Note: the PDK is modified. The flow below ran on ASAP7 with modified .lib files, in which the cells' delays, pin capacitances and power were randomly rescaled. The results are therefore not those of the original ASAP7. The other PDK files (.lef, .gds, wire RC) are unchanged.

$ cat src/rtl/rect_sum_unit.sv
`default_nettype none
// ============================================================================
// Module   : rect_sum_unit
// Brief    : Weighted Haar rectangle sum from four integral-image corner reads.
// Revision : 1.0 - initial release
// ============================================================================
module rect_sum_unit #(
    parameter int W_DATA   = 20,
    parameter int W_COORD  = 5,
    parameter int W_WIN    = 25,
    parameter int W_II     = 18,
    parameter int W_IIADDR = 10,
    parameter int W_WEIGHT = 4,
    parameter int W_OUT    = 22
) (
    input  logic                clk,
    input  logic                rst,
    input  logic                in_valid,
    output logic                in_ready,
    input  logic [W_DATA-1:0]   in_rect,
    input  logic [W_WEIGHT-1:0] in_weight,
    output logic                ii_en,
    output logic [W_IIADDR-1:0] ii_addr,
    input  logic [W_II-1:0]     ii_data,
    output logic                out_valid,
    input  logic                out_ready,
    output logic [W_OUT-1:0]    out_sum,
    output logic                out_err
);

    typedef enum logic [2:0] {
        S_IDLE = 3'd0,
        S_RD_A = 3'd1,
        S_RD_B = 3'd2,
        S_RD_C = 3'd3,
        S_RD_D = 3'd4,
        S_ACC  = 3'd5,
        S_MUL  = 3'd6,
        S_OUT  = 3'd7
    } state_t;

    localparam logic [W_COORD:0] C_LIMIT = (W_COORD+1)'(W_WIN - 1);

    state_t                      r_state;
    state_t                      w_next;
    logic [W_DATA-1:0]           r_rect;
    logic [W_WEIGHT-1:0]         r_weight;
    logic signed [W_II+1:0]      r_acc;
    logic                        r_ii_en;
    logic [W_IIADDR-1:0]         r_ii_addr;
    logic [W_OUT-1:0]            r_sum;
    logic                        r_err;

    logic [W_DATA-1:0]           w_src;
    logic [W_COORD:0]            w_x, w_y, w_w, w_h, w_xw, w_yh;
    logic                        w_null, w_oob, w_accept, w_rd_next;
    logic [W_COORD:0]            w_row, w_col;
    logic [W_IIADDR-1:0]         w_row_ext, w_addr;
    logic signed [W_II+1:0]      w_ii_ext;
    logic signed [W_OUT-1:0]     w_prod;

    // While idle the live descriptor drives the A address; afterwards the captured one.
    assign w_src = (r_state == S_IDLE) ? in_rect : r_rect;
    assign w_x   = {1'b0, w_src[4*W_COORD-1 -: W_COORD]};
    assign w_y   = {1'b0, w_src[3*W_COORD-1 -: W_COORD]};
    assign w_w   = {1'b0, w_src[2*W_COORD-1 -: W_COORD]};
    assign w_h   = {1'b0, w_src[W_COORD-1:0]};
    assign w_xw  = w_x + w_w;
    assign w_yh  = w_y + w_h;

    assign w_null    = (w_w == '0) || (w_h == '0);
    assign w_oob     = (w_xw > C_LIMIT) || (w_yh > C_LIMIT);
    assign w_accept  = (r_state == S_IDLE) && in_valid;
    assign w_rd_next = (w_next == S_RD_A) || (w_next == S_RD_B) ||
                       (w_next == S_RD_C) || (w_next == S_RD_D);

    always_comb begin
        w_row = w_y;
        w_col = w_x;
        case (w_next)
            S_RD_B:  w_col = w_xw;
            S_RD_C:  w_row = w_yh;
            S_RD_D: begin
                w_row = w_yh;
                w_col = w_xw;
            end
            default: ;
        endcase
    end

    // row * 25 as (row<<4) + (row<<3) + row
    assign w_row_ext = W_IIADDR'(w_row);
    assign w_addr    = (w_row_ext << 4) + (w_row_ext << 3) + w_row_ext + W_IIADDR'(w_col);

    assign w_ii_ext = $signed({2'b00, ii_data});
    // The accumulator is non-negative here, so sign-extending it equals
    // zero-extending its low W_II bits.
    assign w_prod = W_OUT'(r_acc) * {{(W_OUT-W_WEIGHT){r_weight[W_WEIGHT-1]}}, r_weight};

    always_comb begin
        w_next = r_state;
        case (r_state)
            S_IDLE: begin
                // Null/out-of-window rects pass through MUL (acc cleared) for a 1-cycle latency.
                if (in_valid) w_next = (w_null || w_oob) ? S_MUL : S_RD_A;
            end
            S_RD_A:  w_next = S_RD_B;
            S_RD_B:  w_next = S_RD_C;
            S_RD_C:  w_next = S_RD_D;
            S_RD_D:  w_next = S_ACC;
            S_ACC:   w_next = S_MUL;
            S_MUL:   w_next = S_OUT;
            S_OUT:   if (out_ready) w_next = S_IDLE;
            default: w_next = S_IDLE;
        endcase
    end

    always_ff @(posedge clk or posedge rst) begin
        if (rst) r_state <= S_IDLE;
        else     r_state <= w_next;
    end

    always_ff @(posedge clk or posedge rst) begin
        if (rst) begin
            r_rect    <= '0;
            r_weight  <= '0;
            r_acc     <= '0;
            r_ii_en   <= 1'b0;
            r_ii_addr <= '0;
            r_sum     <= '0;
            r_err     <= 1'b0;
        end else begin
            if (w_accept) begin
                r_rect   <= in_rect;
                r_weight <= in_weight;
                r_acc    <= '0;
                r_err    <= !w_null && w_oob;
            end
            r_ii_en <= w_rd_next;
            if (w_rd_next) r_ii_addr <= w_addr;
            // Read data lands one state after its request: A..D return in RD_B..ACC.
            case (r_state)
                S_RD_B:  r_acc <= w_ii_ext;
                S_RD_C:  r_acc <= r_acc - w_ii_ext;
                S_RD_D:  r_acc <= r_acc - w_ii_ext;
                S_ACC:   r_acc <= r_acc + w_ii_ext;
                S_MUL:   r_sum <= w_prod;
                default: ;
            endcase
        end
    end

    assign in_ready  = (r_state == S_IDLE);
    assign out_valid = (r_state == S_OUT);
    assign ii_en     = r_ii_en;
    assign ii_addr   = r_ii_addr;
    assign out_sum   = r_sum;
    assign out_err   = r_err;

endmodule
`default_nettype wire

$ cat config.mk
export PLATFORM = asap7
export DESIGN_NAME = rect_sum_unit
export DESIGN_NICKNAME = d
export VERILOG_FILES = /design/src/rtl/rect_sum_unit.sv
export SDC_FILE = /design/constraint.sdc
export NUM_CORES = 1
export LEC_CHECK = 0
export BUFFER_PORTS_ARGS = -buffer_cell BUFx2_ASAP7_75t_R
export CAP_MARGIN = 15
export CORE_MARGIN = 1.2
export CORE_UTILIZATION = 45
export CORNER = TC
export CTS_CLUSTER_SIZE = 12
export DETAILED_ROUTE_END_ITERATION = 8
export PLACE_DENSITY = 0.69
export SETUP_SLACK_MARGIN = 40.0
export SYNTH_ARGS = -nofsm -noshare
export SYNTH_HDL_FRONTEND = slang
export SYNTH_SLANG_ARGS = --single-unit
export TC_NLDM_LIB_FILES = /design/modified/asap7sc7p5t_AO_RVT_TT_nldm_211120.lib /design/modified/asap7sc7p5t_INVBUF_RVT_TT_nldm_220122.lib /design/modified/asap7sc7p5t_OA_RVT_TT_nldm_211120.lib /design/modified/asap7sc7p5t_SIMPLE_RVT_TT_nldm_211120.lib /design/modified/asap7sc7p5t_SEQ_RVT_TT_nldm_220123.lib
$ cat constraint.sdc
# times in ps, capacitances in fF
create_clock -name clk -period 1350 [get_ports clk]
set_clock_uncertainty 15 [all_clocks]
set_input_delay 0 -clock clk [delete_from_list [all_inputs] [get_ports clk]]
set_output_delay 0 -clock clk [all_outputs]
set_load 1 [all_outputs]
$ cat asap7_excerpts/config.mk
# From asap7/config.mk (excerpt)
# The design's config.mk overrides what is set with ?=.
export DONT_USE_CELLS          = *x1p*_ASAP7* *xp*_ASAP7*
export DONT_USE_CELLS          += SDF* ICG*
export IO_PLACER_H             ?= M4
export IO_PLACER_V             ?= M5
export PLACE_DENSITY ?= 0.60
export MIN_ROUTING_LAYER       ?= M2
export MIN_CLK_ROUTING_LAYER   ?= M4
export MAX_ROUTING_LAYER       ?= M7
$ cat asap7_excerpts/tech.lef
# From asap7/lef/asap7_tech_1x_201209.lef (excerpt)
LAYER M2
  TYPE ROUTING ;
  DIRECTION HORIZONTAL ;
  WIDTH 0.018 ;
  PITCH 0.045 0.036 ;
END M2
LAYER M3
  TYPE ROUTING ;
  DIRECTION VERTICAL ;
  PITCH 0.036 ;
  WIDTH 0.018 ;
END M3
LAYER M4
  TYPE ROUTING ;
  DIRECTION HORIZONTAL ;
  PITCH 0.048 ;
  WIDTH 0.024 ;
END M4
LAYER M5
  TYPE ROUTING ;
  DIRECTION VERTICAL ;
  PITCH 0.048 ;
  WIDTH 0.024 ;
END M5
LAYER M6
  TYPE ROUTING ;
  DIRECTION HORIZONTAL ;
  PITCH 0.064 ;
  WIDTH 0.032 ;
END M6
LAYER M7
  TYPE ROUTING ;
  DIRECTION VERTICAL ;
  PITCH 0.064 ;
  WIDTH 0.032 ;
  TYPE ROUTING ;
  DIRECTION VERTICAL ;
END M7
# From asap7/lef/asap7sc7p5t_28_R_1x_220121a.lef (excerpt)
SITE asap7sc7p5t
  CLASS CORE ;
  SIZE 0.054 BY 0.270 ;
END asap7sc7p5t
$ cat asap7_excerpts/setRC.tcl
# From asap7/setRC.tcl (excerpt)
# Resistance in kohm and capacitance in fF, per um of wire. Final timing uses extracted values instead.
set_layer_rc -layer M2 -resistance 4.62311E-02 -capacitance 1.84542E-01
set_layer_rc -layer M3 -resistance 3.63251E-02 -capacitance 1.53955E-01
set_layer_rc -layer M4 -resistance 2.03083E-02 -capacitance 1.89434E-01
set_layer_rc -layer M5 -resistance 1.93005E-02 -capacitance 1.71593E-01
set_layer_rc -layer M6 -resistance 1.18619E-02 -capacitance 1.76146E-01
set_layer_rc -layer M7 -resistance 1.25311E-02 -capacitance 1.47030E-01
set_wire_rc -signal -resistance 3.23151E-02 -capacitance 1.73323E-01
set_wire_rc -clock -resistance 5.13971E-02 -capacitance 1.44549E-01
$ cat asap7_excerpts/modified/cells.lib
/* modified .lib: these are not the original PDK's values */
/* An excerpt, not the whole library; the values are the modified ones that the flow read. Cells:
   for some kinds of gate, the type with the most instances after synthesis of the first run. Some
   cells of the worst setup path after layout of the first run are included. Some of that path's
   arcs have their delay table, with only the index points near the path's slews and loads. Of an
   arc's conditions, only those that set its delay on the path are kept. The other tables are
   samples, cut to their first index points. All files have the units and conditions of the first.
   Other cells, attributes and tables are omitted. */
/* /design/modified/asap7sc7p5t_AO_RVT_TT_nldm_211120.lib (modified) */
library (asap7sc7p5t_AO_RVT_TT_nldm_211120) {
  delay_model : table_lookup;
  capacitive_load_unit (1,ff);
  leakage_power_unit : "1pW";
  time_unit : "1ps";
  voltage_unit : "1V";
  input_threshold_pct_fall : 50;
  input_threshold_pct_rise : 50;
  nom_voltage : 0.7;
  output_threshold_pct_fall : 50;
  output_threshold_pct_rise : 50;
  slew_lower_threshold_pct_fall : 10;
  slew_lower_threshold_pct_rise : 10;
  slew_upper_threshold_pct_fall : 90;
  slew_upper_threshold_pct_rise : 90;
  lu_table_template (delay_template_7x7_x1) {
    variable_1 : input_net_transition;
    variable_2 : total_output_net_capacitance;
  }
  cell (AO21x1_ASAP7_75t_R) {
    area : 0.08748;
    leakage_power () {
      value : 121.333;
    }
    pin (Y) {
      direction : output;
      function : "(A1 * A2) + (B)";
    }
    pin (A1) {
      direction : input;
      capacitance : 0.422579;
    }
    pin (A2) {
      direction : input;
      capacitance : 0.433215;
    }
    pin (B) {
      direction : input;
      capacitance : 0.43376;
    }
  }
  cell (AO32x1_ASAP7_75t_R) {
    area : 0.11664;
    pin (Y) {
      direction : output;
      function : "(A1 * A2 * A3) + (B1 * B2)";
      timing () {
        related_pin : "B2";
        timing_sense : positive_unate;
        timing_type : combinational;
        when : "(A1 * A2 * !A3 * B1)";
        cell_fall (delay_template_7x7_x1) {
          index_1 ("20, 40, 80");
          index_2 ("1.44, 2.88");
          values ( \
            "42.9086, 49.6318", \
            "50.7459, 57.3925", \
            "63.2723, 70.176" \
          );
        }
      }
    }
    pin (A1) {
      direction : input;
      capacitance : 0.381823;
    }
    pin (A2) {
      direction : input;
      capacitance : 0.316823;
    }
    pin (A3) {
      direction : input;
      capacitance : 0.353649;
    }
    pin (B1) {
      direction : input;
      capacitance : 0.336719;
    }
    pin (B2) {
      direction : input;
      capacitance : 0.304861;
    }
  }
}
/* /design/modified/asap7sc7p5t_INVBUF_RVT_TT_nldm_220122.lib (modified) */
library (asap7sc7p5t_INVBUF_RVT_TT_nldm_211120) {
  lu_table_template (delay_template_7x7_x1) {
    variable_1 : input_net_transition;
    variable_2 : total_output_net_capacitance;
  }
  cell (BUFx2_ASAP7_75t_R) {
    area : 0.0729;
    leakage_power () {
      value : 91.4054;
    }
    pin (Y) {
      direction : output;
      function : "A";
      timing () {
        related_pin : "A";
        timing_sense : positive_unate;
        timing_type : combinational;
        cell_rise (delay_template_7x7_x1) {
          index_1 ("5, 10, 20");
          index_2 ("1.44, 2.88");
          values ( \
            "31.0218, 37.0954", \
            "34.2781, 40.2242", \
            "40.1959, 46.1822" \
          );
        }
      }
    }
    pin (A) {
      direction : input;
      capacitance : 0.454137;
    }
  }
  cell (INVx1_ASAP7_75t_R) {
    area : 0.04374;
    leakage_power () {
      value : 36.8343;
    }
    pin (Y) {
      direction : output;
      function : "!A";
      timing () {
        related_pin : "A";
        timing_sense : negative_unate;
        timing_type : combinational;
        cell_fall (delay_template_7x7_x1) {
          index_1 ("40, 80");
          index_2 ("0.72, 1.44");
          values ( \
            "14.4632, 19.4266", \
            "18.9197, 25.8525" \
          );
        }
      }
    }
    pin (A) {
      direction : input;
      capacitance : 0.595131;
    }
  }
}
/* /design/modified/asap7sc7p5t_OA_RVT_TT_nldm_211120.lib (modified) */
library (asap7sc7p5t_OA_RVT_TT_nldm_211120) {
  lu_table_template (delay_template_7x7_x1) {
    variable_1 : input_net_transition;
    variable_2 : total_output_net_capacitance;
  }
  cell (OA21x2_ASAP7_75t_R) {
    area : 0.10206;
    leakage_power () {
      value : 181.378;
    }
    pin (Y) {
      direction : output;
      function : "(A1 * B) + (A2 * B)";
      timing () {
        related_pin : "B";
        timing_sense : positive_unate;
        timing_type : combinational;
        when : "(A1 * !A2)";
        cell_fall (delay_template_7x7_x1) {
          index_1 ("10, 20, 40");
          index_2 ("2.88, 5.76");
          values ( \
            "28.8544, 35.7074", \
            "33.6389, 40.5187", \
            "41.8856, 48.8872" \
          );
        }
      }
    }
    pin (A1) {
      direction : input;
      capacitance : 0.488122;
    }
    pin (A2) {
      direction : input;
      capacitance : 0.514704;
    }
    pin (B) {
      direction : input;
      capacitance : 0.503936;
    }
  }
}
/* /design/modified/asap7sc7p5t_SIMPLE_RVT_TT_nldm_211120.lib (modified) */
library (asap7sc7p5t_SIMPLE_RVT_TT_nldm_211120) {
  lu_table_template (delay_template_7x7_x1) {
    variable_1 : input_net_transition;
    variable_2 : total_output_net_capacitance;
  }
  power_lut_template (power_template_7x7_x1) {
    variable_1 : input_transition_time;
    variable_2 : total_output_net_capacitance;
  }
  cell (AND2x2_ASAP7_75t_R) {
    area : 0.08748;
    leakage_power () {
      value : 176.747;
    }
    pin (Y) {
      direction : output;
      function : "(A * B)";
      timing () {
        related_pin : "A";
        timing_sense : positive_unate;
        timing_type : combinational;
        cell_rise (delay_template_7x7_x1) {
          index_1 ("5, 10, 20");
          index_2 ("1.44, 2.88, 5.76");
          values ( \
            "27.4702, 32.5357, 41.3365", \
            "29.1826, 34.2328, 43.0675", \
            "32.4461, 37.4877, 46.2998" \
          );
        }
      }
    }
    pin (A) {
      direction : input;
      capacitance : 0.473659;
    }
    pin (B) {
      direction : input;
      capacitance : 0.515796;
    }
  }
  cell (FAx1_ASAP7_75t_R) {
    area : 0.20412;
    leakage_power () {
      value : 199.458;
    }
    pin (CON) {
      direction : output;
      function : "(!A * !B) + (!A * !CI) + (!B * !CI)";
      internal_power () {
        related_pin : "CI";
        when : "(!A * B)";
        rise_power (power_template_7x7_x1) {
          index_1 ("5, 10");
          index_2 ("0.72, 1.44");
          values ( \
            "0.17274, 0.173411", \
            "0.171519, 0.172109" \
          );
        }
      }
    }
    pin (SN) {
      direction : output;
      function : "(A * B * !CI) + (A * !B * CI) + (!A * B * CI) + (!A * !B * !CI)";
      timing () {
        related_pin : "CI";
        timing_sense : positive_unate;
        timing_type : combinational;
        when : "(!A * B)";
        cell_fall (delay_template_7x7_x1) {
          index_1 ("5, 10, 20");
          index_2 ("1.44, 2.88");
          values ( \
            "65.1397, 100.014", \
            "66.8451, 101.915", \
            "70.5603, 106.101" \
          );
        }
      }
    }
    pin (A) {
      direction : input;
      capacitance : 1.16925;
    }
    pin (B) {
      direction : input;
      capacitance : 1.27789;
    }
    pin (CI) {
      direction : input;
      capacitance : 0.956454;
    }
  }
  cell (NAND2x1_ASAP7_75t_R) {
    area : 0.08748;
    leakage_power () {
      value : 63.8648;
    }
    pin (Y) {
      direction : output;
      function : "(!A) + (!B)";
      timing () {
        related_pin : "B";
        timing_sense : negative_unate;
        timing_type : combinational;
        cell_rise (delay_template_7x7_x1) {
          index_1 ("10, 20");
          index_2 ("0.72, 1.44");
          values ( \
            "12.4993, 16.1974", \
            "16.3693, 20.6393" \
          );
        }
      }
    }
    pin (A) {
      direction : input;
      capacitance : 0.930772;
    }
    pin (B) {
      direction : input;
      capacitance : 0.930911;
    }
  }
  cell (NOR2x1_ASAP7_75t_R) {
    area : 0.08748;
    leakage_power () {
      value : 50.8789;
    }
    pin (Y) {
      direction : output;
      function : "(!A * !B)";
      timing () {
        related_pin : "A";
        timing_sense : negative_unate;
        timing_type : combinational;
        cell_rise (delay_template_7x7_x1) {
          index_1 ("5, 10, 20");
          index_2 ("0.72, 1.44, 2.88");
          values ( \
            "12.155, 15.8294, 23.068", \
            "14.1242, 17.8276, 25.1039", \
            "17.2507, 21.3716, 28.687" \
          );
        }
      }
    }
    pin (A) {
      direction : input;
      capacitance : 0.931265;
    }
    pin (B) {
      direction : input;
      capacitance : 0.945977;
    }
  }
  cell (OR2x2_ASAP7_75t_R) {
    area : 0.08748;
    leakage_power () {
      value : 85.606;
    }
    pin (Y) {
      direction : output;
      function : "(A) + (B)";
    }
    pin (A) {
      direction : input;
      capacitance : 0.334433;
    }
    pin (B) {
      direction : input;
      capacitance : 0.343704;
    }
  }
  cell (OR3x1_ASAP7_75t_R) {
    area : 0.08748;
    pin (Y) {
      direction : output;
      function : "(A) + (B) + (C)";
      timing () {
        related_pin : "C";
        timing_sense : positive_unate;
        timing_type : combinational;
        cell_fall (delay_template_7x7_x1) {
          index_1 ("40, 80, 160");
          index_2 ("0.72, 1.44");
          values ( \
            "36.2444, 40.0167", \
            "41.7362, 45.6688", \
            "49.865, 54.0694" \
          );
        }
      }
    }
    pin (A) {
      direction : input;
      capacitance : 0.390396;
    }
    pin (B) {
      direction : input;
      capacitance : 0.365021;
    }
    pin (C) {
      direction : input;
      capacitance : 0.36521;
    }
  }
  cell (TIEHIx1_ASAP7_75t_R) {
    area : 0.04374;
    leakage_power () {
      value : 0.675161;
    }
    pin (H) {
      direction : output;
      function : "1";
    }
  }
  cell (XNOR2x2_ASAP7_75t_R) {
    area : 0.16038;
    leakage_power () {
      value : 163.211;
    }
    pin (Y) {
      direction : output;
      function : "(A * B) + (!A * !B)";
      timing () {
        related_pin : "A";
        timing_sense : negative_unate;
        timing_type : combinational;
        when : "!B";
        cell_fall (delay_template_7x7_x1) {
          index_1 ("20, 40, 80");
          index_2 ("1.44, 2.88");
          values ( \
            "71.2975, 77.9866", \
            "79.9206, 86.6185", \
            "91.9916, 98.6642" \
          );
        }
      }
      internal_power () {
        related_pin : "B";
        when : "!A";
        rise_power (power_template_7x7_x1) {
          index_1 ("5, 10");
          index_2 ("1.44, 2.88");
          values ( \
            "0.440722, 0.447776", \
            "0.437159, 0.44392" \
          );
        }
      }
    }
    pin (A) {
      direction : input;
      capacitance : 0.826757;
    }
    pin (B) {
      direction : input;
      capacitance : 0.799296;
    }
  }
}
/* /design/modified/asap7sc7p5t_SEQ_RVT_TT_nldm_220123.lib (modified) */
library (asap7sc7p5t_SEQ_RVT_TT_nldm_220123) {
  lu_table_template (delay_template_7x7) {
    variable_1 : input_net_transition;
    variable_2 : total_output_net_capacitance;
  }
  power_lut_template (passive_power_template_7x1) {
    variable_1 : input_transition_time;
  }
  cell (DFFASRHQNx1_ASAP7_75t_R) {
    area : 0.37908;
    leakage_power () {
      value : 187.561;
    }
    pin (QN) {
      direction : output;
      function : "IQN";
      timing () {
        related_pin : "CLK";
        timing_sense : non_unate;
        timing_type : rising_edge;
        cell_fall (delay_template_7x7) {
          index_1 ("20, 40, 80");
          index_2 ("2.88, 5.76, 11.52");
          values ( \
            "112.075, 132.893, 166.406", \
            "120.86, 141.685, 175.221", \
            "133.602, 154.433, 187.975" \
          );
        }
      }
    }
    pin (CLK) {
      direction : input;
      capacitance : 0.356432;
      internal_power () {
        when : "(!D * !RESETN * !SETN * !QN)";
        rise_power (passive_power_template_7x1) {
          index_1 ("5, 10, 20");
          values ( \
            "0.221622, 0.21921, 0.215159" \
          );
        }
      }
    }
    pin (D) {
      direction : input;
      capacitance : 0.432493;
    }
    pin (RESETN) {
      direction : input;
      capacitance : 0.569638;
    }
    pin (SETN) {
      direction : input;
      capacitance : 0.831176;
    }
    ff (IQN,IQNN) {
      clear : "!SETN";
      clocked_on : "CLK";
      next_state : "!D";
      preset : "!RESETN";
    }
  }
}
# results with the modified .lib
### The excerpt's cells in the synthesized netlist of the first run

Instances and area
* INVx1: number 137, area of all instances 5.992 um2
* NOR2x1: number 87, area of all instances 7.611 um2
* BUFx2: number 84, area of all instances 6.124 um2
* DFFASRHQNx1: number 81, area of all instances 30.705 um2
* OA21x2: number 80, area of all instances 8.165 um2
* NAND2x1: number 79, area of all instances 6.911 um2
* XNOR2x2: number 74, area of all instances 11.868 um2
* AO21x1: number 67, area of all instances 5.861 um2
* AND2x2: number 65, area of all instances 5.686 um2
* FAx1: number 53, area of all instances 10.818 um2
* OR2x2: number 49, area of all instances 4.287 um2
* OR3x1: number 28, area of all instances 2.449 um2
* AO32x1: number 7, area of all instances 0.816 um2
* TIEHIx1: number 1, area of all instances 0.044 um2
* types not in the excerpt (39): number 252, area of all instances 33.913 um2
* all cells: number 1144, area of all instances 141.251 um2

### Cell delays on the worst setup path of the routed design of the first run

With extracted wires. A load is pins plus wire; the timer also models wire resistance, so a delay can differ from the table's value at that load.

* kind: register -> register
* launch clock arrival: 123.8 ps

Arc by arc
* DFFASRHQNx1: arc CLK -> QN, edge in and out rise -> fall, wire delay to the input 0.0 ps, slew at the input 40.8 ps, output load 9.40 fF, cell delay 162.5 ps, output arrival 286.3 ps
* NAND3x2: arc C -> Y, edge in and out fall -> rise, wire delay to the input 1.3 ps, slew at the input 130.1 ps, output load 34.10 fF, cell delay 151.9 ps, output arrival 439.6 ps
* NAND2x1: arc B -> Y, edge in and out rise -> fall, wire delay to the input 15.1 ps, slew at the input 235.1 ps, output load 0.91 fF, cell delay 27.8 ps, output arrival 482.4 ps
* AO32x1: arc B2 -> Y, edge in and out fall -> fall, wire delay to the input 0.0 ps, slew at the input 47.4 ps, output load 1.59 fF, cell delay 53.7 ps, output arrival 536.2 ps
* AO33x2: arc B3 -> Y, edge in and out fall -> fall, wire delay to the input 0.2 ps, slew at the input 21.2 ps, output load 1.89 fF, cell delay 55.0 ps, output arrival 591.3 ps
* MAJx2: arc A -> Y, edge in and out fall -> fall, wire delay to the input 0.2 ps, slew at the input 20.3 ps, output load 1.07 fF, cell delay 38.2 ps, output arrival 629.7 ps
* FAx1: arc CI -> SN, edge in and out fall -> fall, wire delay to the input 0.1 ps, slew at the input 14.0 ps, output load 2.60 fF, cell delay 96.3 ps, output arrival 726.1 ps
* OR3x1: arc C -> Y, edge in and out fall -> fall, wire delay to the input 0.1 ps, slew at the input 102.8 ps, output load 0.62 fF, cell delay 43.5 ps, output arrival 769.7 ps
* OA21x2: arc B -> Y, edge in and out fall -> fall, wire delay to the input 0.0 ps, slew at the input 13.2 ps, output load 5.73 fF, cell delay 37.0 ps, output arrival 806.7 ps
* FAx1: arc B -> SN, edge in and out fall -> rise, wire delay to the input 0.2 ps, slew at the input 35.0 ps, output load 1.37 fF, cell delay 69.7 ps, output arrival 876.7 ps
* FAx1: arc B -> CON, edge in and out rise -> fall, wire delay to the input 0.1 ps, slew at the input 67.6 ps, output load 1.40 fF, cell delay 48.1 ps, output arrival 924.8 ps
* FAx1: arc CON -> SN, edge in and out fall -> rise, wire delay to the input 0.0 ps, slew at the input 52.8 ps, output load 0.67 fF, cell delay 30.3 ps, output arrival 955.1 ps
* INVx1: arc A -> Y, edge in and out rise -> fall, wire delay to the input 0.0 ps, slew at the input 49.3 ps, output load 1.30 fF, cell delay 19.9 ps, output arrival 975.0 ps
* FAx1: arc B -> CON, edge in and out fall -> rise, wire delay to the input 0.1 ps, slew at the input 22.0 ps, output load 1.65 fF, cell delay 43.0 ps, output arrival 1018.0 ps
* INVx1: arc A -> Y, edge in and out rise -> fall, wire delay to the input 0.2 ps, slew at the input 61.9 ps, output load 1.22 fF, cell delay 21.1 ps, output arrival 1039.3 ps
* FAx1: arc A -> CON, edge in and out fall -> rise, wire delay to the input 0.1 ps, slew at the input 23.8 ps, output load 2.15 fF, cell delay 46.8 ps, output arrival 1086.2 ps
* XNOR2x2: arc A -> Y, edge in and out rise -> fall, wire delay to the input 0.1 ps, slew at the input 73.7 ps, output load 0.74 fF, cell delay 86.9 ps, output arrival 1173.1 ps
* XNOR2x2: arc B -> Y, edge in and out fall -> fall, wire delay to the input 0.1 ps, slew at the input 19.8 ps, output load 0.99 fF, cell delay 53.0 ps, output arrival 1226.2 ps
* NAND2x1: arc B -> Y, edge in and out fall -> rise, wire delay to the input 0.1 ps, slew at the input 19.6 ps, output load 0.59 fF, cell delay 15.5 ps, output arrival 1241.7 ps
* OA21x2: arc B -> Y, edge in and out rise -> rise, wire delay to the input 0.0 ps, slew at the input 32.0 ps, output load 0.47 fF, cell delay 33.5 ps, output arrival 1275.3 ps

* arrival: 1275.3 ps
* required time: 1442.1 ps
* slack: 166.8 ps

# results with the modified .lib
==> results of run 1 <==
==> tightest hold or removal path: stages <==
cell    delay [ps]
BUFx2           27
BUFx2           44
BUFx2           46
OA21x2          32
BUFx2           31
==> kinds of logic after synthesis <==
logic type,after synthesis
AND/OR/NAND/NOR,373
AO/OA/AOI/OAI,252
buffers and inverters,241
XOR/XNOR,119
flip-flops,81
adder cells (fa/ha/maj),77
other,1
==> layer usage <==
metal  GRT usage  vias up
M4       0.01544       59
M7             0        -
M3        0.1861      463
M5       0.01479        0
M2        0.1913     5806
M1             -     4010
M6             0        0
==> stage by stage <==
step	worst slack [ps]	hold slack, ps	instances
final	166.8	5.313	1523
after global routing	111.8	0.5094	1523
after CTS	170.8	1.271	1523
after detailed placement	171.8	26.93	1340
after global placement	192.4	25.45	1340
after floorplan	129.7	-2.984	1224
==> area by class of cell <==
class / instances / area share
clock buffer: 14 / 0.01070
sequential: 81 / 0.1910
tie: 81 / 0.02203
clock inverter: 1 / 0.0004534
tap: 130 / 0.02358
timing repair buffer: 256 / 0.1172
inverter: 139 / 0.03818
multi-input combinational: 821 / 0.5969
==> layout by cell type, fill, tap and decap left out, types with 4 or more instances in the layout <==
| cell type | count |
|---|---|
| AND2x2 | 65 |
| AO222x2 | 5 |
| AND5x1 | 4 |
| XNOR2x2 | 74 |
| NOR2x1 | 87 |
| DFFASRHQNx1 | 81 |
| AO21x1 | 67 |
| AOI211x1 | 8 |
| OAI21x1 | 22 |
| FAx1 | 53 |
| AO32x1 | 7 |
| BUFx2 | 249 |
| OR2x2 | 49 |
| OA21x2 | 80 |
| OR4x1 | 11 |
| AND4x1 | 10 |
| XNOR2x1 | 5 |
| XOR2x2 | 39 |
| NAND2x1 | 79 |
| OA211x2 | 10 |
| MAJx2 | 24 |
| INVx1 | 136 |
| OA31x2 | 4 |
| AO221x1 | 18 |
| AOI21x1 | 8 |
| BUFx3 | 7 |
| AND3x1 | 31 |
| TIEHIx1 | 81 |
| BUFx4 | 9 |
| OR3x1 | 28 |
==> final timing paths <==
path	endpoint	slack [ps]	cells after the start
min in group asynchronous	r_rect[7]	33	7
worst max register to register	ii_addr[6]	167	18
worst max-delay path	ii_addr[6]	167	18
max in group asynchronous	out_sum[16]	1206	7
worst min-delay path	r_rect[15]	5	5
worst min register to register	out_sum[0]	71	1
==> state kept, by name, indices dropped and copies added (netlist names) <==
name	count
r_state	3
ii_addr	10
r_rect	20
out_err	1
r_weight	4
r_acc	20
ii_en	1
out_sum	22
==> timing repair <==
item	CTS	global route
setup buffers	0	0
hold buffers	168	0
hold endpoints to repair	96	0
==> out/qor.txt, run 1 <==
Status - finished clean
Vias in the first global route - 9860
Detailed router's first-iteration violation count - 234
Fraction of registers with async set or reset after synthesis - 1.000
Core Area - 309.9 um2
Area growth, synth to finish - 13.83%
Top achievable clock speed - 0.8451 GHz
Overall routed net length - 2789 um
Clock tree buffer depth - 2
Count of inserted antenna diode cells - 0
Residual antenna-violating net count after detailed routing - 0
Worst EP required - 1442 ps
Number of maximum-capacitance violations - 0
Effective utilization at floorplan - 0.4558
Origin of the worst setup path - r_state[0]
DRT M2 WL - 1057 um
Total clock buffers created by CTS - 9
Setup repair after global routing missed its margin - false
Crit path buffers/inverters - 2
Delay-heaviest family, CP - adder cells
Post-route DRC - 0
Critical path's largest stage delay - 163 ps
Post-synthesis sequential area ratio - 0.2174
Cell area after placement - 146.7 um2
Simple-Gate Fraction of Synth Area - 0.2384
HPWL reported at the end of detailed placement - 2104 um
Clock slew seen by the registers of the worst setup and hold paths - 44 ps
Via density per instance - 6.788
Final Max Tran Viols - 0
Total gr overflow - 0
Dominant combinational cell family by area after synthesis - simple AND/OR/NAND/NOR gates
Final core utilization - 0.5188
Fin area - 160.8 um2
H-tree levels - 3
Cell area after synthesis - 141.3 um2
FF/Latch Area - 30.71 um2
Fraction of synthesized cell area in xor and xnor cells - 0.1357
Leading register cell type out of synthesis - DFFASRHQNx1
Slowest-stage cell, CP - DFFASRHQNx1
Global-route usage over all layers - 0.08471
Number of warning messages in the yosys log - 1
Cell-by-cell trace of the critical path - NAND3x2 > NAND2x1 > AO32x1 > AO33x2 > MAJx2 > FAx1 > OR3x1 > OA21x2 > FAx1 > FAx1 > INVx1 > FAx1 > INVx1 > FAx1 > XNOR2x2 > XNOR2x2 > NAND2x1 > OA21x2
Layout cell share with drive strength beyond 1 - 0.4616
FF-to-FF Start - r_state[0]
Number of iterations in the first detailed-routing pass - 4
Sink count of the clock tree - 81
Number of placement rows - 65
First-pass GRT wire length - 4643 um
Startpoint kind of the worst setup timing path - flip-flop
Die area - 404.7 um2
Final Hold Viols - 0
Number of fillers in the final layout - 1625
Maximum net fanout on the critical path - 43
CTS tree - done
Routed wire length on M3 - 1477 um
Wire per inst - 1.831 um
GP Congestion - 0.5543
Die outline height - 20.12 um
Synthesized flop and latch total - 81
Synth area leader - DFFASRHQNx1
Setup-violating endpoint count in the final report - 0
Chip width - 20.12 um
Min cycle time layout - 1183 ps
Synthesized-area fraction occupied by adder cells - 0.09889
Launch point of the worst hold path - in_rect[15]
Synth Area per Inst - 0.1235 um2
Clk root buf - BUFx4
Most used cell, CP - FAx1
Top area cells in the synthesized netlist - DFFASRHQNx1 22%, XNOR2x2 8.4%, FAx1 7.7%
Highest signal layer in the routed design - M5
Share of the synthesized area in the top cell type - 0.2174
Area of the multi-input gates - 95.98 um2
Max-Slew Margin vs Limit - 0.1425
Critical setup path kind - reg2reg
Aggregate negative setup slack - 0 ps
Pin count of the biggest net entering global routing - 44
Nets - 1488
Count of boundary I/O pins - 82
Number of port buffers - 81
Number of distinct standard cells referenced by the synthesized netlist - 53
Most common library cells after synthesis - 137 x INVx1, 87 x NOR2x1, 84 x BUFx2, 81 x DFFASRHQNx1, 80 x OA21x2
Portion of the clock cycle consumed by the worst path in the final layout - 0.8765
M4 Routed Length - 204 um
Latest clock arrival within the worst-skew pair - 126 ps
Type of the tightest min-delay check - in2reg
Cells after Synth - 1144
Post-synthesis compound-gate area fraction - 0.2064
Data arrival time at the worst-slack endpoint - 1275 ps
Total vias in the final route - 10.34k
Critical path endpoint category - flip-flop
Transition time at the pin with the least slew margin - 274.4 ps
Most instantiated library cell after synthesis - INVx1
Power of run 1 is not shown: default switching activity piles up to over one toggle a cycle in this logic, so the estimate is an artifact.
==> run 2, diff against run 1 <==
--- a/config.mk
+++ b/config.mk
@@ -8,11 +8,11 @@
 export BUFFER_PORTS_ARGS = -buffer_cell BUFx2_ASAP7_75t_R
 export CAP_MARGIN = 15
 export CORE_MARGIN = 1.2
-export CORE_UTILIZATION = 45
+export CORE_UTILIZATION = 50
 export CORNER = TC
 export CTS_CLUSTER_SIZE = 12
 export DETAILED_ROUTE_END_ITERATION = 8
-export PLACE_DENSITY = 0.69
+export PLACE_DENSITY = 0.74
 export SETUP_SLACK_MARGIN = 40.0
 export SYNTH_ARGS = -nofsm -noshare
 export SYNTH_HDL_FRONTEND = slang
# results with the modified .lib
==> out/qor.txt, run 2 (same netlist as run 1, synthesis figures left out) <==
Status - finished clean
Total vias in the final route - 10.61k
Top achievable clock speed - 0.8303 GHz
Total clock buffers created by CTS - 9
Routed wire length on M3 - 1525 um
Overall routed net length - 2836 um
Post-route DRC - 0
Die outline height - 19.21 um
H-tree levels - 3
Clock tree buffer depth - 2
Global-route usage over all layers - 0.09446
Critical setup path kind - reg2reg
Maximum net fanout on the critical path - 43
GP Congestion - 0.5657
Detailed router's first-iteration violation count - 245
Area growth, synth to finish - 13.64%
Via density per instance - 6.987
First-pass GRT wire length - 4679 um
Type of the tightest min-delay check - in2reg
M4 Routed Length - 254 um
Max reg flops - 22
Critical path endpoint category - flip-flop
Core Area - 275.7 um2
CTS tree - done
Setup-violating endpoint count in the final report - 0
Transition time at the pin with the least slew margin - 246.0 ps
Worst EP required - 1441 ps
Final WS setup - 145.6 ps
Clock slew seen by the registers of the worst setup and hold paths - 46 ps
Reg-to-Reg End - ii_addr[6]
Latest clock arrival within the worst-skew pair - 126 ps
Clk root buf - BUFx4
Count of inserted antenna diode cells - 0
Layout cell share with drive strength beyond 1 - 0.4628
Number of placement rows - 61
Nets - 1490
Number of maximum-capacitance violations - 0
HPWL reported at the end of detailed placement - 2063 um
Worst Hold Endpoint - r_acc[10]
Depth of the worst hold-timing path - 6
Die area - 368.9 um2
Final Hold Viols - 0
Launch point of the worst hold path - ii_data[10]
Setup repair after global routing missed its margin - false
Min cycle time layout - 1204 ps
Number of port buffers - 81
Count of boundary I/O pins - 82
Final Max Tran Viols - 0
Most common cell after layout, fill and taps aside - BUFx2
Startpoint kind of the worst setup timing path - flip-flop
Pin count of the biggest net entering global routing - 46
Max-Slew Margin vs Limit - 0.2311
R2r worst-path depth - 18
Number of fillers in the final layout - 1439
Total gr overflow - 0
Wire per inst - 1.868 um
Number of iterations in the first detailed-routing pass - 4
Effective utilization at floorplan - 0.5123
Register-to-register path setup slack - 146 ps
Sink count of the clock tree - 81
Data arrival time at the worst-slack endpoint - 1295 ps
Portion of the clock cycle consumed by the worst path in the final layout - 0.8922
FF-to-FF Start - r_state[0]
DRT M2 WL - 998 um
Aggregate negative setup slack - 0 ps
Vias in the first global route - 9943
Setup slack at placement - 161.3 ps
Residual antenna-violating net count after detailed routing - 0
Commonest non-fill, non-tap cells in the layout - 250 x BUFx2, 136 x INVx1, 87 x NOR2x1
Chip width - 19.21 um
run 2: through the flow:
stage                     hold WS [ps]  area (um2)  utilization  cells
final                            7.017       160.5       0.5822   1518
after global routing             3.602       160.5       0.5822   1518
after CTS                       0.8636       160.5       0.5822   1518
after detailed placement         26.36       146.5       0.5315   1333
after global placement           25.34       146.5       0.5315   1333
after floorplan                 -2.984       144.8            -   1224
run 2: what timing repair did:
action,in CTS,in global routing
setup buffers,0,0
endpoints found under the hold margin,95,0
hold buffers,169,0
run 2: per-layer routing:
layer	global-route usage	up-vias	share of wire
M7	0	-	0
M6	0	0	0
M5	0.01661	0	0.020
M4	0.01815	59	0.090
M3	0.2098	598	0.54
M2	0.2120	5937	0.35
M1	-	4013	-
run 2: how the worst max path moves through the flow:
stage / startpoint / to / slack [ps] / cells after the start
detailed placement: r_state[0] / ii_addr[6] / 161 / 18
floorplan: r_state[0] / ii_addr[8] / 130 / 32
global route: r_state[0] / ii_addr[6] / 92 / 18
global placement: r_state[0] / ii_addr[6] / 187 / 18
CTS: r_state[0] / ii_addr[6] / 159 / 18
finish: r_state[0] / ii_addr[6] / 146 / 18
run 2: final cells by class:
class	count	area, um2	share of cell area
multi-input cells	821	95.98	0.5980
tie cells	81	3.543	0.02207
clock inverters	5	0.3937	0.002453
flip-flops and latches	81	30.71	0.1913
well taps	122	3.558	0.02216
inverters	139	6.138	0.03824
repair buffers	258	19.00	0.1184
clock buffers	11	1.196	0.007448
run 2: critical path, cell delays in order, from the launching register on:
cell         delay (ps)
DFFASRHQNx1         163
NAND3x2             152
NAND2x1              28
AO32x1               54
AO33x2               56
MAJx2                39
FAx1                102
OR3x1                44
OA21x2               38
FAx1                 71
FAx1                 81
INVx1                22
FAx1                 41
INVx1                21
FAx1                 49
XNOR2x2              89
XNOR2x2              53
NAND2x1              15
OA21x2               33
Power of run 2 is left out for the same reason.
==> run 3, diff against run 2 <==
--- a/config.mk
+++ b/config.mk
@@ -10,6 +10,7 @@
 export CORE_MARGIN = 1.2
 export CORE_UTILIZATION = 50
 export CORNER = TC
+export CTS_BUF_LIST = BUFx16f_ASAP7_75t_R
 export CTS_CLUSTER_SIZE = 12
 export DETAILED_ROUTE_END_ITERATION = 8
 export PLACE_DENSITY = 0.74
# results with the modified .lib
==> out/qor.txt, run 3 (same netlist as run 1, synthesis figures left out) <==
Status - finished clean
Wire per inst - 1.890 um
Count of inserted antenna diode cells - 0
Chip width - 19.21 um
Number of placement rows - 61
Total clock buffers created by CTS - 9
Setup-violating endpoint count in the final report - 0
GP Congestion - 0.5657
Via density per instance - 7.036
Overall routed net length - 2755 um
GR Layer Usage M2 - 0.2088
Critical path endpoint category - flip-flop
Count of boundary I/O pins - 82
Number of logic stages on the critical path including buffering - 18
Data arrival time at the worst-slack endpoint - 1251 ps
Clock tree buffer depth - 2
Setup repair after global routing missed its margin - false
Latest clock arrival within the worst-skew pair - 91 ps
Most common cell after layout, fill and taps aside - BUFx2
Min cycle time layout - 1200 ps
Die area - 368.9 um2
Crit path buffers/inverters - 2
Total of hold buffers inserted after clock tree synthesis - 109
Fin area - 157.9 um2
Layout cell share with drive strength beyond 1 - 0.4379
Aggregate negative setup slack - 0 ps
Max reg flops - 22
Origin of the worst setup path - r_state[0]
Nets - 1430
Residual antenna-violating net count after detailed routing - 0
Final standard cell count with taps included and fillers excluded - 1458
M4 Use GR - 0.01868
Worst EP required - 1400 ps
Top achievable clock speed - 0.8331 GHz
# placed instances - 1333
Final Max Tran Viols - 0
Final core utilization - 0.5728
Slowest-stage cell, CP - DFFASRHQNx1
Transition time at the pin with the least slew margin - 247.3 ps
Register-to-register path setup slack - 150 ps
Die outline height - 19.21 um
Number of iterations in the first detailed-routing pass - 4
R2r worst-path depth - 18
Total gr overflow - 0
FF-to-FF Start - r_state[0]
Clock slew seen by the registers of the worst setup and hold paths - 20 ps
Portion of the clock cycle consumed by the worst path in the final layout - 0.8892
Pin count of the biggest net entering global routing - 46
Number of maximum-capacitance violations - 0
Maximum net fanout on the critical path - 43
HPWL reported at the end of detailed placement - 2063 um
Final Hold Viols - 0
Cell area after placement - 146.5 um2
Commonest non-fill, non-tap cells in the layout - 189 x BUFx2, 137 x INVx1, 87 x NOR2x1
CTS tree - done
Max-Slew Margin vs Limit - 0.2272
Post-route DRC - 0
M3 capacity usage during global routing - 0.2018
Startpoint kind of the worst setup timing path - flip-flop
H-tree levels - 3
Effective utilization at floorplan - 0.5123
Sink count of the clock tree - 81
Clk root buf - BUFx16f
Most used cell, CP - FAx1
Worst setup endpoint - ii_addr[6]
Critical setup path kind - reg2reg
Total vias in the final route - 10.26k
Top Usage Layer GRT - M2
Reg-to-Reg End - ii_addr[6]
Cell-by-cell trace of the critical path - NAND3x2 > NAND2x1 > AO32x1 > AO33x2 > MAJx2 > FAx1 > OR3x1 > OA21x2 > FAx1 > FAx1 > INVx1 > FAx1 > INVx1 > FAx1 > XNOR2x2 > XNOR2x2 > NAND2x1 > OA21x2
Global-route usage over all layers - 0.09179
First-pass GRT wire length - 4551 um
Delay-heaviest family, CP - adder cells
Post-CTS setup buffer count - 0
Detailed router's first-iteration violation count - 273
Type of the tightest min-delay check - in2reg
Number of port buffers - 81
Critical path's largest stage delay - 152 ps
Number of fillers in the final layout - 1448
Core Area - 275.7 um2
Area growth, synth to finish - 11.81%
Vias in the first global route - 9553
-- run 3: worst min path at each step --
stage,start,endpoint,slack [ps],cells after the start
floorplan,in_weight[3],r_weight[3],-3,1
global placement,rst,out_err,25,2
detailed placement,rst,out_sum[1],26,2
CTS,in_rect[7],r_rect[7],2,4
global route,in_rect[0],r_rect[0],7,4
finish,in_rect[10],r_rect[10],8,4
-- run 3: worst register-to-register path, stage by stage (launching register included) --
cell and delay [ps]:
DFFASRHQNx1 152, NAND3x2 151, NAND2x1 44, AO32x1 54, AO33x2 56, MAJx2 40, FAx1 102, OR3x1 44
OA21x2 38, FAx1 72, FAx1 82, INVx1 22, FAx1 42, INVx1 21, FAx1 51, XNOR2x2 90
XNOR2x2 53, NAND2x1 15, OA21x2 33
-- run 3: layer usage --
layer	wire, um	share of wire
M5	55	0.020
M2	998	0.36
M6	0	0
M7	0	0
M3	1469	0.53
M4	232	0.084
-- run 3: final cells by class --
cell class                 instances  area (um2)  area share
clock inverter                     7      0.4957    0.003139
tap                              122       3.558     0.02253
clock buffer                       9       2.887     0.01828
sequential                        81       30.71      0.1944
timing repair buffer             198       14.62     0.09260
inverter                         139       6.138     0.03887
multi-input combinational        821       95.98      0.6077
tie                               81       3.543     0.02243
-- run 3: stage by stage --
| stage | hold WS (ps) | worst slack, ps |
|---|---|---|
| 2_1_floorplan | -2.984 | 129.7 |
| 3_3_place_gp | 25.34 | 187.3 |
| 3_5_place_dp | 26.36 | 161.3 |
| 4_1_cts | 1.816 | 161.6 |
| 5_1_grt | 7.307 | 96.37 |
| 6_report | 7.789 | 149.6 |
Power of run 3 is left out for the same reason.
